===== config.mk =====
export PLATFORM = asap7
export DESIGN_NAME = uart_cmd_rx
export DESIGN_NICKNAME = d
export VERILOG_FILES = /design/src/rtl/uart_cmd_pkg.sv /design/src/rtl/uart_byte_hs_rx.sv /design/src/rtl/uart_cmd_rx.sv
export SDC_FILE = /design/constraint.sdc
export NUM_CORES = 1
export LEC_CHECK = 0
export ABC_AREA = 1
export BUFFER_PORTS_ARGS = -buffer_cell BUFx2_ASAP7_75t_R
export CORE_ASPECT_RATIO = 0.5
export CORE_MARGIN = 1.2
export CORE_UTILIZATION = 47
export CORNER = BC
export DETAILED_ROUTE_END_ITERATION = 12
export PLACE_DENSITY = 0.68
export SLEW_MARGIN = 0
export SYNTH_ARGS = -nofsm -noshare
export SYNTH_HDL_FRONTEND = slang
export SYNTH_SLANG_ARGS = --single-unit

===== constraint.sdc =====
# times in ps, capacitances in fF
create_clock -name CLK -period 240 [get_ports CLK]
set_input_delay 48 -clock CLK [delete_from_list [all_inputs] [get_ports CLK]]
set_output_delay 48 -clock CLK [all_outputs]
set_load 2 [all_outputs]

===== src/rtl/uart_cmd_pkg.sv =====
// Shared definitions for the host command link: command codes, packet size,
// and the supported-command check used by the receiver and executor.
package uart_cmd_pkg;

    localparam logic [7:0] CMD_SUB   = 8'h73;  // 's'
    localparam logic [7:0] CMD_DIV   = 8'h64;  // 'd'
    localparam logic [7:0] CMD_DIVU  = 8'h44;  // 'D'
    localparam logic [7:0] CMD_REM   = 8'h72;  // 'r'
    localparam logic [7:0] CMD_REMU  = 8'h4D;  // 'M'
    localparam logic [7:0] CMD_MUL   = 8'h6D;  // 'm'
    localparam logic [7:0] CMD_MULH  = 8'h48;  // 'H'
    localparam logic [7:0] CMD_MULHU = 8'h68;  // 'h'

    localparam int unsigned PKT_BYTES = 9;

    typedef enum logic {
        HS_IDLE = 1'b0,
        HS_ACK  = 1'b1
    } hs_state_t;

    function automatic logic is_known_cmd(input logic [7:0] code);
        case (code)
            CMD_SUB, CMD_DIV, CMD_DIVU, CMD_REM,
            CMD_REMU, CMD_MUL, CMD_MULH, CMD_MULHU: return 1'b1;
            default:                                return 1'b0;
        endcase
    endfunction

endpackage


===== src/rtl/uart_byte_hs_rx.sv =====
// Four-phase valid/ack byte receiver: strobes one byte per handshake and
// refuses new bytes while the packet stage is holding a finished packet.
module uart_byte_hs_rx
    import uart_cmd_pkg::*;
(
    input  logic       clk,
    input  logic       reset,
    input  logic [7:0] rx_data,
    input  logic       rx_valid,
    input  logic       hold,
    output logic       ack,
    output logic       byte_strobe,
    output logic [7:0] byte_data
);

    hs_state_t state;
    hs_state_t state_next;

    always_ff @(posedge clk) begin
        if (reset) begin
            state <= HS_IDLE;
        end else begin
            state <= state_next;
        end
    end

    always_comb begin
        state_next  = state;
        byte_strobe = 1'b0;
        case (state)
            HS_IDLE: begin
                if (rx_valid && !hold) begin
                    byte_strobe = 1'b1;
                    state_next  = HS_ACK;
                end
            end
            HS_ACK: begin
                if (!rx_valid) begin
                    state_next = HS_IDLE;
                end
            end
            default: state_next = HS_IDLE;
        endcase
    end

    // ack is a direct decode of the state flop, so it stays glitch-free
    assign ack       = (state == HS_ACK);
    assign byte_data = rx_data;

endmodule


===== src/rtl/uart_cmd_rx.sv =====
// Assembles 9-byte command packets (code, op1, op2 MSB-first) from the UART
// byte handshake and presents them on a valid/ready interface.
module uart_cmd_rx
    import uart_cmd_pkg::*;
#(
    parameter int unsigned TIMEOUT_CYCLES = 100000
) (
    input  logic        CLK,
    input  logic        RESET,
    input  logic [7:0]  UART_RX,
    input  logic        UART_RX_valid,
    output logic        UART_RX_ack,
    output logic        CMD_valid,
    input  logic        CMD_ready,
    output logic [7:0]  CMD_code,
    output logic [31:0] CMD_op1,
    output logic [31:0] CMD_op2,
    output logic        CMD_known,
    output logic        CMD_drop
);

    logic        byte_strobe;
    logic [7:0]  byte_data;
    logic [3:0]  cnt;
    logic [63:0] sr;
    logic [31:0] tmo;
    logic        last_byte;
    logic        tmo_run;
    logic        tmo_hit;

    uart_byte_hs_rx u_hs (
        .clk        (CLK),
        .reset      (RESET),
        .rx_data    (UART_RX),
        .rx_valid   (UART_RX_valid),
        .hold       (CMD_valid),
        .ack        (UART_RX_ack),
        .byte_strobe(byte_strobe),
        .byte_data  (byte_data)
    );

    always_comb begin
        last_byte = (cnt == 4'(PKT_BYTES - 1));
        tmo_run   = (TIMEOUT_CYCLES != 0) && !UART_RX_ack && (cnt != 4'd0);
        tmo_hit   = tmo_run && (tmo == TIMEOUT_CYCLES - 32'd1);
    end

    always_ff @(posedge CLK) begin
        if (RESET) begin
            cnt       <= '0;
            sr        <= '0;
            tmo       <= '0;
            CMD_valid <= 1'b0;
            CMD_code  <= '0;
            CMD_op1   <= '0;
            CMD_op2   <= '0;
            CMD_known <= 1'b0;
            CMD_drop  <= 1'b0;
        end else begin
            CMD_drop <= 1'b0;
            if (CMD_valid && CMD_ready) begin
                CMD_valid <= 1'b0;
            end
            // byte 8 is taken straight from the handshake, never shifted in
            if (byte_strobe) begin
                tmo <= '0;
                if (last_byte) begin
                    cnt       <= '0;
                    CMD_code  <= sr[63:56];
                    CMD_op1   <= sr[55:24];
                    CMD_op2   <= {sr[23:0], byte_data};
                    CMD_known <= is_known_cmd(sr[63:56]);
                    CMD_valid <= 1'b1;
                end else begin
                    cnt <= cnt + 4'd1;
                    sr  <= {sr[55:0], byte_data};
                end
            end else if (tmo_hit) begin
                cnt      <= '0;
                tmo      <= '0;
                CMD_drop <= 1'b1;
            end else if (tmo_run) begin
                tmo <= tmo + 32'd1;
            end else begin
                tmo <= '0;
            end
        end
    end

endmodule


# Word-level counts from Yosys, hierarchy flattened
# Cells that the tools add are included.
dict set report totals {
  reg_bits 176
  latchBits 0
  ramBits 0
  romBits 0
  in_bits 12
  word_cells 50
  mem_count 0
}
dict set report op_classes {
  addsub 2
  mul 0
  n_div 0
  magnitude_cmp 0
  n_eq_ne 10
  shift 0
  n_mux 12
  bitwise 3
  reduce_logical 13
}
# operator n
set op_table {}
lappend op_table {{8-bit by 7-bit equality test with 1-bit output (second input constant)} 8}
lappend op_table {{32-bit by 1-bit adder with 32-bit output (second input constant)} 1}
lappend op_table {{32-bit by 17-bit equality test with 1-bit output (second input constant)} 1}
lappend op_table {{4-bit 2-to-1 mux} 3}
lappend op_table {{1-bit 2-to-1 mux} 8}
lappend op_table {{8-bit OR reduction} 1}
lappend op_table {{4-bit by 1-bit adder with 4-bit output (second input constant)} 1}
lappend op_table {{4-bit equality test (second input constant)} 1}
lappend op_table {{1-bit logical AND} 4}
lappend op_table {{2-bit AND reduction} 2}
lappend op_table {{4-bit nonzero test} 1}
lappend op_table {{4-bit OR reduction} 1}
lappend op_table {{1-bit inverter} 3}
lappend op_table {{1-bit zero test} 2}
lappend op_table {{1-bit case mux with 2 select lines} 1}
lappend op_table {{2-bit nonzero test} 1}
lappend op_table {{2-bit OR reduction} 1}

# Longest topological paths before layout
# Gate-level depths: netlist of run 1.
dict set report depth {
  depth_word 5
  mapped_depth 9
}

# Modules after synthesis
# A second synthesis of run 1 with hierarchy kept.
dict set report hier_totals {
  cells_unflattened 886
  hier_area_um2 115.721
}
# mod n_inst cells_each area_per_inst_um2
set modules_own_cells {}
lappend modules_own_cells {uart_cmd_rx 1 870 114.191}
lappend modules_own_cells {uart_byte_hs_rx 1 16 1.531}

# Least setup slack after synthesis of run 1
# OpenSTA, ideal clock, no wires.
dict set report synth_path {
  path_kind {register to register}
  start {register tmo[0]}
  end {register tmo[24]}
  setup_ps 14.9
  arrival_ps 187.8
  t_required_ps 225.1
  slack_ps 37.3
  stages_incl_launch_ff 8
  n_path_buf 1
  period_less_slack_ps 202.7
  cell_sequence {DFFHQNx1 -> NOR2x2 -> NAND2x2 -> NOR3x1 -> INVx1 -> OAI21x1 -> BUFx6f -> AOI21x1}
}
dict set report synth_via {
  elab_chain_len 3
  word_cells_on_any_way 4
  cone_classes {1 x add/sub; 1 x eq/ne; 2 x reduce/logical}
}
# item line_no
set synth_lines {}
lappend synth_lines {{start: declaration} uart_cmd_rx.sv:26} ;# logic [31:0] tmo;
lappend synth_lines {{start signal: assignment} uart_cmd_rx.sv:83} ;# tmo <= tmo + 32'd1;
lappend synth_lines {{parallel branches: the longest is 3 deep, another holds 32-bit by 1-bit adder with 32-bit output} n/a}
# Parallel ways; which one is timed is not known.
# A chain may end at the register's enable or synchronous reset.

# Final worst setup path of run 1
dict set report layout_path {
  start {register tmo[0]}
  end {register tmo[19]}
}
# The elaborated chain is that of the path after synthesis.

==> results of run 1 <==
## power groups by stage
stage	sequential (mW)	clock (mW)	combinational (mW)
final	1.17	1.26	0.178
after global routing	1.17	1.31	0.186
after CTS	1.17	1.27	0.176
after detailed placement	1.21	0	0.175
after global placement	1.21	0	0.174
after floorplan	1.20	0	0.160
## area by class of cell
| type | instances | share of cell area |
|---|---|---|
| Sequential cell | 176 | 0.407 |
| Multi-Input combinational cell | 466 | 0.383 |
| Inverter | 186 | 0.0647 |
| Timing Repair Buffer | 102 | 0.0629 |
| Clock buffer | 20 | 0.0470 |
| Tap cell | 78 | 0.0180 |
| Clock inverter | 12 | 0.0177 |
## cell families (layout without fill, tap and decap cells)
logic type,Yosys count,count (layout),synth area share
compound gates,245,245,0.235
buf+inv,234,320,0.107
simple gates,204,204,0.173
flops,176,176,0.461
xor+xnor,17,17,0.0245
## flip-flops by register name, summed over array words and instances, names as in the netlist, 4 cells and up
signal    flops
tmo          32
sr           64
cnt           4
CMD_code      8
CMD_op1      32
CMD_op2      32
## worst register-to-register path, stage delays in order (launching register included)
cell      delay (ps)
DFFHQNx1          52
NOR2x2            18
NAND2x2           24
NOR2x1            29
NAND2x1           23
NOR2x1            15
NAND2x1           11
XNOR2x2           26
NOR2x1             7
## cell usage in the layout (no fill, tap or decap), types with 4 or more instances in the layout
cell and count:
AND4x1 7, BUFx16f 16, OA21x2 152, DFFHQNx1 176, NOR2x1 57, XOR2x2 11, OAI21x1 11, CKINVDCx6p67 4
AO21x1 5, XNOR2x2 6, NOR3x1 5, NAND3x1 11, BUFx6f 5, NAND2x1 103, AOI21x1 12, INVx3 7
AND2x2 5, OA211x2 65, AND3x1 5, BUFx2 88, BUFx3 10, INVx1 184
## worst max path at each step
stage / startpoint / end / slack (ps) / cells past startpoint
2_1_floorplan: tmo[0] / tmo[24] / 37 / 7
3_3_place_gp: UART_RX_valid / cnt[0] / 24 / 7
3_5_place_dp: UART_RX_valid / cnt[0] / 22 / 7
4_1_cts: tmo[0] / tmo[19] / 27 / 8
5_1_grt: tmo[0] / tmo[19] / 17 / 8
6_report: tmo[0] / tmo[19] / 26 / 8
## through the flow
stage          cells  cell area, um^2  hold WS [ps]  worst slack [ps]
2_1_floorplan    876              111          45.3              37.3
3_3_place_gp    1008              118          46.0              23.7
5_1_grt         1040              126          1.44              17.1
3_5_place_dp    1008              118          45.9              21.8
4_1_cts         1040              126          2.66              27.4
6_report        1040              126          4.67              26.2
## layer usage
layer  up-vias  GRT usage
M5           0     0.0305
M3         230      0.138
M6           0          0
M7           -          0
M4          89     0.0204
M1        2901          -
M2        3713      0.173
==> results.yml, run 1 <==
worst_setup_path:
  worst_path_most_repeated_cell: "NOR2x1"
  r2r_start: "tmo[0]"
  cp_slowest_stage_delay_ps: 52
  critPathArrivalTime_ps: 264
  regToRegSetupSlack_ps: 26
  crit_type: "reg -> reg"
  r2r_cells: 8
  crit_slowest_cell: "DFFHQNx1"
  critPathTopFamily: "simple AND/OR/NAND/NOR gates"
  crit_path_start_kind: "flop"
  worst-path-max-fanout: 9
  path_buf_inv: 0
  worst_ep_required_time_ps: 290
  path_cells: "NOR2x2 > NAND2x2 > NOR2x1 > NAND2x1 > NOR2x1 > NAND2x1 > XNOR2x2 > NOR2x1"
  reg2reg_to: "tmo[19]"
  cp-end-kind: "flop"
clock_tree:
  root_buffer: "BUFx8"
  cts_htree_levels: 4
  clock_path_buffers: 2
  clock_latency_ps: 63
  cts_tree: "done"
  cts_buffers: 17
  cts_num_sinks: 176
  cts_hold_buf: 0
  postCtsResizedCells: 0
  post-cts-setup-buffer-count: 0
  clk_pin_slew_ps: 11
floorplan:
  start_util: 0.487
  dieHeight_um: 13.3
  coreArea_um2: 229
  die_w_um: 24.2
  io_pins: 88
  dieArea_um2: 321
  row_count: 39
route:
  num_vias: 6933
  via_per_inst: 6.67
  route.m3.wl_um: 881
  firstDrtPassIters: 4
  routed-wl-m4_um: 100
  routedWlPerCell_um: 1.82
  top_layer: "M5"
  drc: 0
  first_iter_violations: 213
  wirelength_m2_um: 834
  routed_wl_um: 1900
  detail-route-antenna-nets: 0
power_and_ir_drop:
  pwr-share-clk: 0.482
  p_int_mw: 1.98
  p_sw_frac: 0.241
  powerDensity_nw_per_um2: 20700
  power_switching_mw: 0.629
  power_frac_seq: 0.450
  finalPower_mw: 2.61
  peakVddDrop_v: 0.00780
  total_leakage_power_nw: 82.2
  p_comb_frac: 0.068
synth:
  postSynthCellCount: 876
  ys_ff_latch: 176
  yosysMostFrequentCell: "INVx1"
  avgSynthCellArea_um2: 0.127
  synthTopCellsByCount: "186 x INVx1, 176 x DFFHQNx1, 152 x OA21x2, 104 x NAND2x1, 65 x OA211x2"
  syn_nets: 888
  yosysTopAreaCellShare: 0.461
  ys_seq_area_frac: 0.461
  ys_top_cells_by_area: "DFFHQNx1 46%, OA21x2 14%, NAND2x1 8.2%"
  netlist-cell-type-count: 24
  synthArstFlopShare: 0
  yosysTopAreaCell: "DFFHQNx1"
  ys_dominant_reg_cell: "DFFHQNx1"
  yosysWarningCount: 1
  netlist_area_um2: 111
timing:
  rsz0062_at_grt: "no"
  fmax_mhz: 4680
  setup_tns_ps: 0
  setup_viol: 0
  clock_skew_ps: 6.92
  tightest_slew_ps: 146
  period_needed_ps: 214
  final_hold_viol_count: 0
  finalCritPeriodShare: 0.891
  slew_viol_final: 0
  relSlewSlack: 0.544
hold_path:
  holdPathStages: 2
  min_to: "cnt[3]"
  min_from: "RESET"
  hp-class: "in -> reg"
final_layout:
  multi_input_area_um2: 48.4
  area_growth_pct: 13.3
  postLayoutCoreUtil: 0.552
  regArea_um2: 51.3
  drive_gt1_frac: 0.397
  nets: 961
  fillCellCount: 1178
  antennaDiodeCount: 0
place:
  hpwl_um: 1340
  place_congestion: 0.525
  io_buffers: 87
global_route:
  grt_pass1_vias: 6648
  grt_pass1_wl_um: 3120
  grt_max_degree: 87
  overflow: 0
  grt.total_usage: 0.0737
run_status:
  status: "completed"
flow_run:
  maxCapViolCount: 0
Note: power is estimated with default switching activity, not from simulation.
==> inputs of run 2 (changes only) <==
--- a/config.mk
+++ b/config.mk
@@ -9,10 +9,10 @@
 export BUFFER_PORTS_ARGS = -buffer_cell BUFx2_ASAP7_75t_R
 export CORE_ASPECT_RATIO = 0.5
 export CORE_MARGIN = 1.2
-export CORE_UTILIZATION = 47
+export CORE_UTILIZATION = 64
 export CORNER = BC
 export DETAILED_ROUTE_END_ITERATION = 12
-export PLACE_DENSITY = 0.68
+export PLACE_DENSITY = 0.87
 export SLEW_MARGIN = 0
 export SYNTH_ARGS = -nofsm -noshare
 export SYNTH_HDL_FRONTEND = slang
==> constraint.sdc (replaced) <==
# times in ps, capacitances in fF
create_clock -name CLK -period 260 [get_ports CLK]
set_input_delay 52 -clock CLK [delete_from_list [all_inputs] [get_ports CLK]]
set_output_delay 52 -clock CLK [all_outputs]
set_load 2 [all_outputs]
==> results.yml, run 2 (same netlist as run 1, synthesis figures left out) <==
power_and_ir_drop:
  total_leakage_power_nw: 82.5
  finalPower_mw: 2.45
  peakVddDrop_v: 0.00811
  powerDensity_nw_per_um2: 19300
worst_setup_path:
  worst-path-max-fanout: 9
  regToRegSetupSlack_ps: 32
  critPathArrivalTime_ps: 278
  worst_ep_required_time_ps: 310
  r2r_start: "tmo[0]"
  crit_path_start_kind: "flop"
  r2r_cells: 7
  cp_slowest_stage_delay_ps: 53
  crit_slowest_cell: "DFFHQNx1"
  path_cells: "NOR2x2 > NAND2x2 > NOR2x1 > NAND3x1 > INVx1 > AO21x1 > AOI21x1"
  path_buf_inv: 1
  reg2reg_to: "tmo[28]"
  cp-end-kind: "flop"
  critPathTopFamily: "simple AND/OR/NAND/NOR gates"
  crit_type: "reg -> reg"
final_layout:
  area_growth_pct: 13.6
  final_common_cell: "INVx1"
  antennaDiodeCount: 0
  nets: 959
  fillCellCount: 773
  regMostFlops: "sr"
  layoutNonFillerInstCount: 1028
  regArea_um2: 51.3
  final_cell_mix: "184 x INVx1, 176 x DFFHQNx1, 152 x OA21x2"
  multi_input_area_um2: 48.4
  drive_gt1_frac: 0.396
  largest_reg_flops: 64
route:
  routedWlPerCell_um: 1.83
  route.m3.wl_um: 926
  drc: 0
  routed_wl_um: 1880
  wirelength_m2_um: 769
  firstDrtPassIters: 4
  via_per_inst: 6.93
  num_vias: 7123
  routed-wl-m4_um: 123
  first_iter_violations: 226
  detail-route-antenna-nets: 0
floorplan:
  dieArea_um2: 247
  io_pins: 88
  coreArea_um2: 171
  die_w_um: 21.1
  start_util: 0.653
  dieHeight_um: 11.7
  row_count: 34
hold_path:
  hp-class: "in -> reg"
  min_from: "RESET"
  holdPathStages: 2
  min_to: "CMD_known"
global_route:
  grt_pass1_vias: 6689
  grt_pass1_wl_um: 3110
  grt_max_degree: 86
  overflow: 0
  grt.total_usage: 0.0954
timing:
  clock_skew_ps: 5.96
  finalCritPeriodShare: 0.878
  fin_hold_ws_ps: 1.12
  final_hold_viol_count: 0
  relSlewSlack: 0.541
  setup_viol: 0
  tightest_slew_ps: 147
  slew_viol_final: 0
  period_needed_ps: 228
  setup_tns_ps: 0
  rsz0062_at_grt: "no"
  fmax_mhz: 4380
run_status:
  status: "completed"
place:
  io_buffers: 87
  place_congestion: 0.566
  placed_cells: 996
  hpwl_um: 1280
clock_tree:
  clock_path_buffers: 2
  cts_hold_buf: 0
  postCtsResizedCells: 0
  cts_htree_levels: 4
  cts_tree: "done"
  post-cts-setup-buffer-count: 0
  cts_num_sinks: 176
  root_buffer: "BUFx4"
  cts_buffers: 17
  clock_latency_ps: 65
  clk_pin_slew_ps: 16
flow_run:
  maxCapViolCount: 0
[run 2: cell types whose count changed in the layout (fill, tap and decap cells not counted), moves of 4 or more]
cell	previous run	this run
BUFx10	0	16
BUFx3	10	4
BUFx6f	5	9
INVx3	7	0
BUFx24	1	6
BUFx16f	16	0
[run 2: layout make-up]
cell class | count | area share
Clock inverter | 8 | 0.0198
Sequential cell | 176 | 0.405
Timing Repair Buffer | 100 | 0.0632
Clock buffer | 24 | 0.0492
Tap cell | 68 | 0.0157
Multi-Input combinational cell | 466 | 0.382
Inverter | 186 | 0.0645
[run 2: how the worst max path moves through the flow]
stage / from / endpoint / slack [ps] / depth (start not counted)
after floorplan: tmo[0] / tmo[24] / 57 / 7
after global routing: tmo[0] / tmo[28] / 24 / 7
after CTS: tmo[0] / tmo[28] / 36 / 7
after global placement: UART_RX_valid / sr[38] / 29 / 7
final: tmo[0] / tmo[28] / 32 / 7
after detailed placement: UART_RX_valid / sr[36] / 29 / 7
[run 2: worst reg2reg max path, stage by stage, from the launching register on]
cell	delay (ps)
DFFHQNx1	53
NOR2x2	18
NAND2x2	24
NOR2x1	28
NAND3x1	28
INVx1	29
AO21x1	25
AOI21x1	10
[run 2: power by group]
part,total [mW],internal (mW),leakage [nW],switching (mW)
Clock,1.20,0.733,7.20,0.469
Sequential,1.08,1.06,28.8,0.0239
Combinational,0.166,0.0813,46.5,0.0844
[run 2: per-layer routing]
metal  track usage  up-vias  part of all wire
M7               0        -                 0
M6               0        0                 0
M5          0.0270        0             0.033
M4          0.0273       88             0.065
M3           0.193      317              0.49
M2           0.217     3821              0.41
M1               -     2897                 -
[run 2: metrics by stage]
| stage | instance area [um^2] | util | setup slack [ps] |
|---|---|---|---|
| floorplan | 111 | - | 57.3 |
| global placement | 118 | 0.691 | 29.5 |
| detailed placement | 118 | 0.691 | 28.7 |
| CTS | 127 | 0.742 | 35.7 |
| global route | 127 | 0.742 | 24.3 |
| finish | 127 | 0.742 | 31.8 |
==> inputs of run 3 (changes only) <==
--- a/config.mk
+++ b/config.mk
@@ -7,12 +7,13 @@
 export LEC_CHECK = 0
 export ABC_AREA = 1
 export BUFFER_PORTS_ARGS = -buffer_cell BUFx2_ASAP7_75t_R
+export CAP_MARGIN = 5
 export CORE_ASPECT_RATIO = 0.5
 export CORE_MARGIN = 1.2
-export CORE_UTILIZATION = 64
+export CORE_UTILIZATION = 50
 export CORNER = BC
 export DETAILED_ROUTE_END_ITERATION = 12
-export PLACE_DENSITY = 0.87
+export PLACE_DENSITY = 0.71
 export SLEW_MARGIN = 0
 export SYNTH_ARGS = -nofsm -noshare
 export SYNTH_HDL_FRONTEND = slang
==> results.yml, run 3 (same netlist as run 1, synthesis figures left out) <==
run_status:
  status: "completed"
worst_setup_path:
  reg2reg_to: "tmo[16]"
  r2r_cells: 7
  crit_path_start_kind: "flop"
  worst_ep_required_time_ps: 312
  regToRegSetupSlack_ps: 37
  worst-path-max-fanout: 11
  critPathArrivalTime_ps: 275
  crit_type: "reg -> reg"
  r2r_start: "tmo[0]"
  endpoint: "tmo[16]"
  setup.worst_path.start: "tmo[0]"
  cp-end-kind: "flop"
route:
  num_vias: 6937
  first_iter_violations: 236
  routed_wl_um: 1880
  firstDrtPassIters: 6
  wirelength_m2_um: 817
  via_per_inst: 6.69
  route.m3.wl_um: 879
  drc: 0
  routed-wl-m4_um: 96
  routedWlPerCell_um: 1.81
  detail-route-antenna-nets: 0
timing:
  setup_viol: 0
  clock_skew_ps: 5.41
  tightest_slew_ps: 82.7
  final_hold_viol_count: 0
  slew_viol_final: 0
  relSlewSlack: 0.741
  finalCritPeriodShare: 0.856
  period_needed_ps: 223
  rsz0062_at_grt: "no"
  fmax_mhz: 4490
  setup_tns_ps: 0
floorplan:
  dieArea_um2: 305
  coreArea_um2: 216
  dieHeight_um: 13.0
  row_count: 38
  start_util: 0.516
  io_pins: 88
  die_w_um: 23.5
final_layout:
  regMostFlops: "sr"
  layoutNonFillerInstCount: 1037
  largest_reg_flops: 64
  drive_gt1_frac: 0.396
  postLayoutCoreUtil: 0.577
  antennaDiodeCount: 0
  final_common_cell: "INVx1"
  final_cell_mix: "184 x INVx1, 176 x DFFHQNx1, 152 x OA21x2"
  nets: 961
  area_growth_pct: 11.9
  finalInstanceArea_um2: 125
global_route:
  overflow: 0
  grt_pass1_wl_um: 3070
  grt_max_degree: 57
  grt.total_usage: 0.0767
  grt_pass1_vias: 6564
flow_run:
  maxCapViolCount: 0
power_and_ir_drop:
  powerDensity_nw_per_um2: 17900
  peakVddDrop_v: 0.00656
  finalPower_mw: 2.24
  total_leakage_power_nw: 80.9
clock_tree:
  cts_htree_levels: 4
  cts_num_sinks: 176
  clock_path_buffers: 2
  postCtsResizedCells: 0
  cts_tree: "done"
  root_buffer: "BUFx4"
  clk_pin_slew_ps: 12
  clock_latency_ps: 65
  cts_buffers: 17
place:
  placedInstanceArea_um2: 118
  hpwl_um: 1330
  place_congestion: 0.536
  io_buffers: 87
  placed_cells: 1005
hold_path:
  holdPathStages: 3
  hp-class: "in -> reg"
run 3: changes by cell type in the layout (fill, tap and decap cells not counted), moves of 2 or more:
cell | previous run | this run
BUFx3 | 4 | 6
BUFx24 | 6 | 3
CKINVDCx10 | 2 | 0
CKINVDCx6p67 | 2 | 0
BUFx2 | 87 | 91
run 3: layout make-up:
type	count	area, um^2
repair buffers	102	8.11
clock buffers	25	5.25
clock inverters	6	1.25
multi-input cells	466	48.4
well taps	76	2.22
flip-flops and latches	176	51.3
inverters	186	8.16
fillers	1111	91.4
run 3: timing repair:
action	4_1_cts	5_1_grt
setup buffers	0	0
hold endpoints to repair	0	3
hold buffers	0	1
run 3: stage by stage:
stage	hold WS [ps]	setup slack, ps
after floorplan	45.3	57.3
after global placement	46.1	36.8
after detailed placement	46.0	33.8
after CTS	0.00515	40.0
after global routing	3.57	28.2
final	8.56	37.4
run 3: worst min path at each step:
stage / startpoint / endpoint / slack [ps]
after global routing: CMD_ready / CMD_valid / 4
after detailed placement: CMD_op1[20] / CMD_op1[20] / 46
after CTS: RESET / CMD_known / 0.005
final: CMD_ready / CMD_valid / 9
after global placement: CMD_op2[1] / CMD_op2[1] / 46
after floorplan: tmo[3] / tmo[3] / 45
run 3: worst max-delay path: stages (launching register included):
cell	delay, ps
DFFHQNx1	52
NOR2x2	17
NAND2x2	23
NOR3x1	27
INVx1	12
OAI21x1	31
BUFx6f	30
NOR3x1	10
run 3: layer usage:
layer	GRT usage	vias to the layer above	part of all wire
M1	-	2900	-
M2	0.177	3679	0.44
M3	0.146	261	0.47
M4	0.0229	97	0.051
M5	0.0310	0	0.045
M6	0	0	0
M7	0	-	0
run 3: power breakdown:
part,leakage (nW),internal (mW),switching [mW]
combinational,46.6,0.0794,0.0836
sequential,28.8,1.06,0.0234
clock,5.53,0.585,0.409
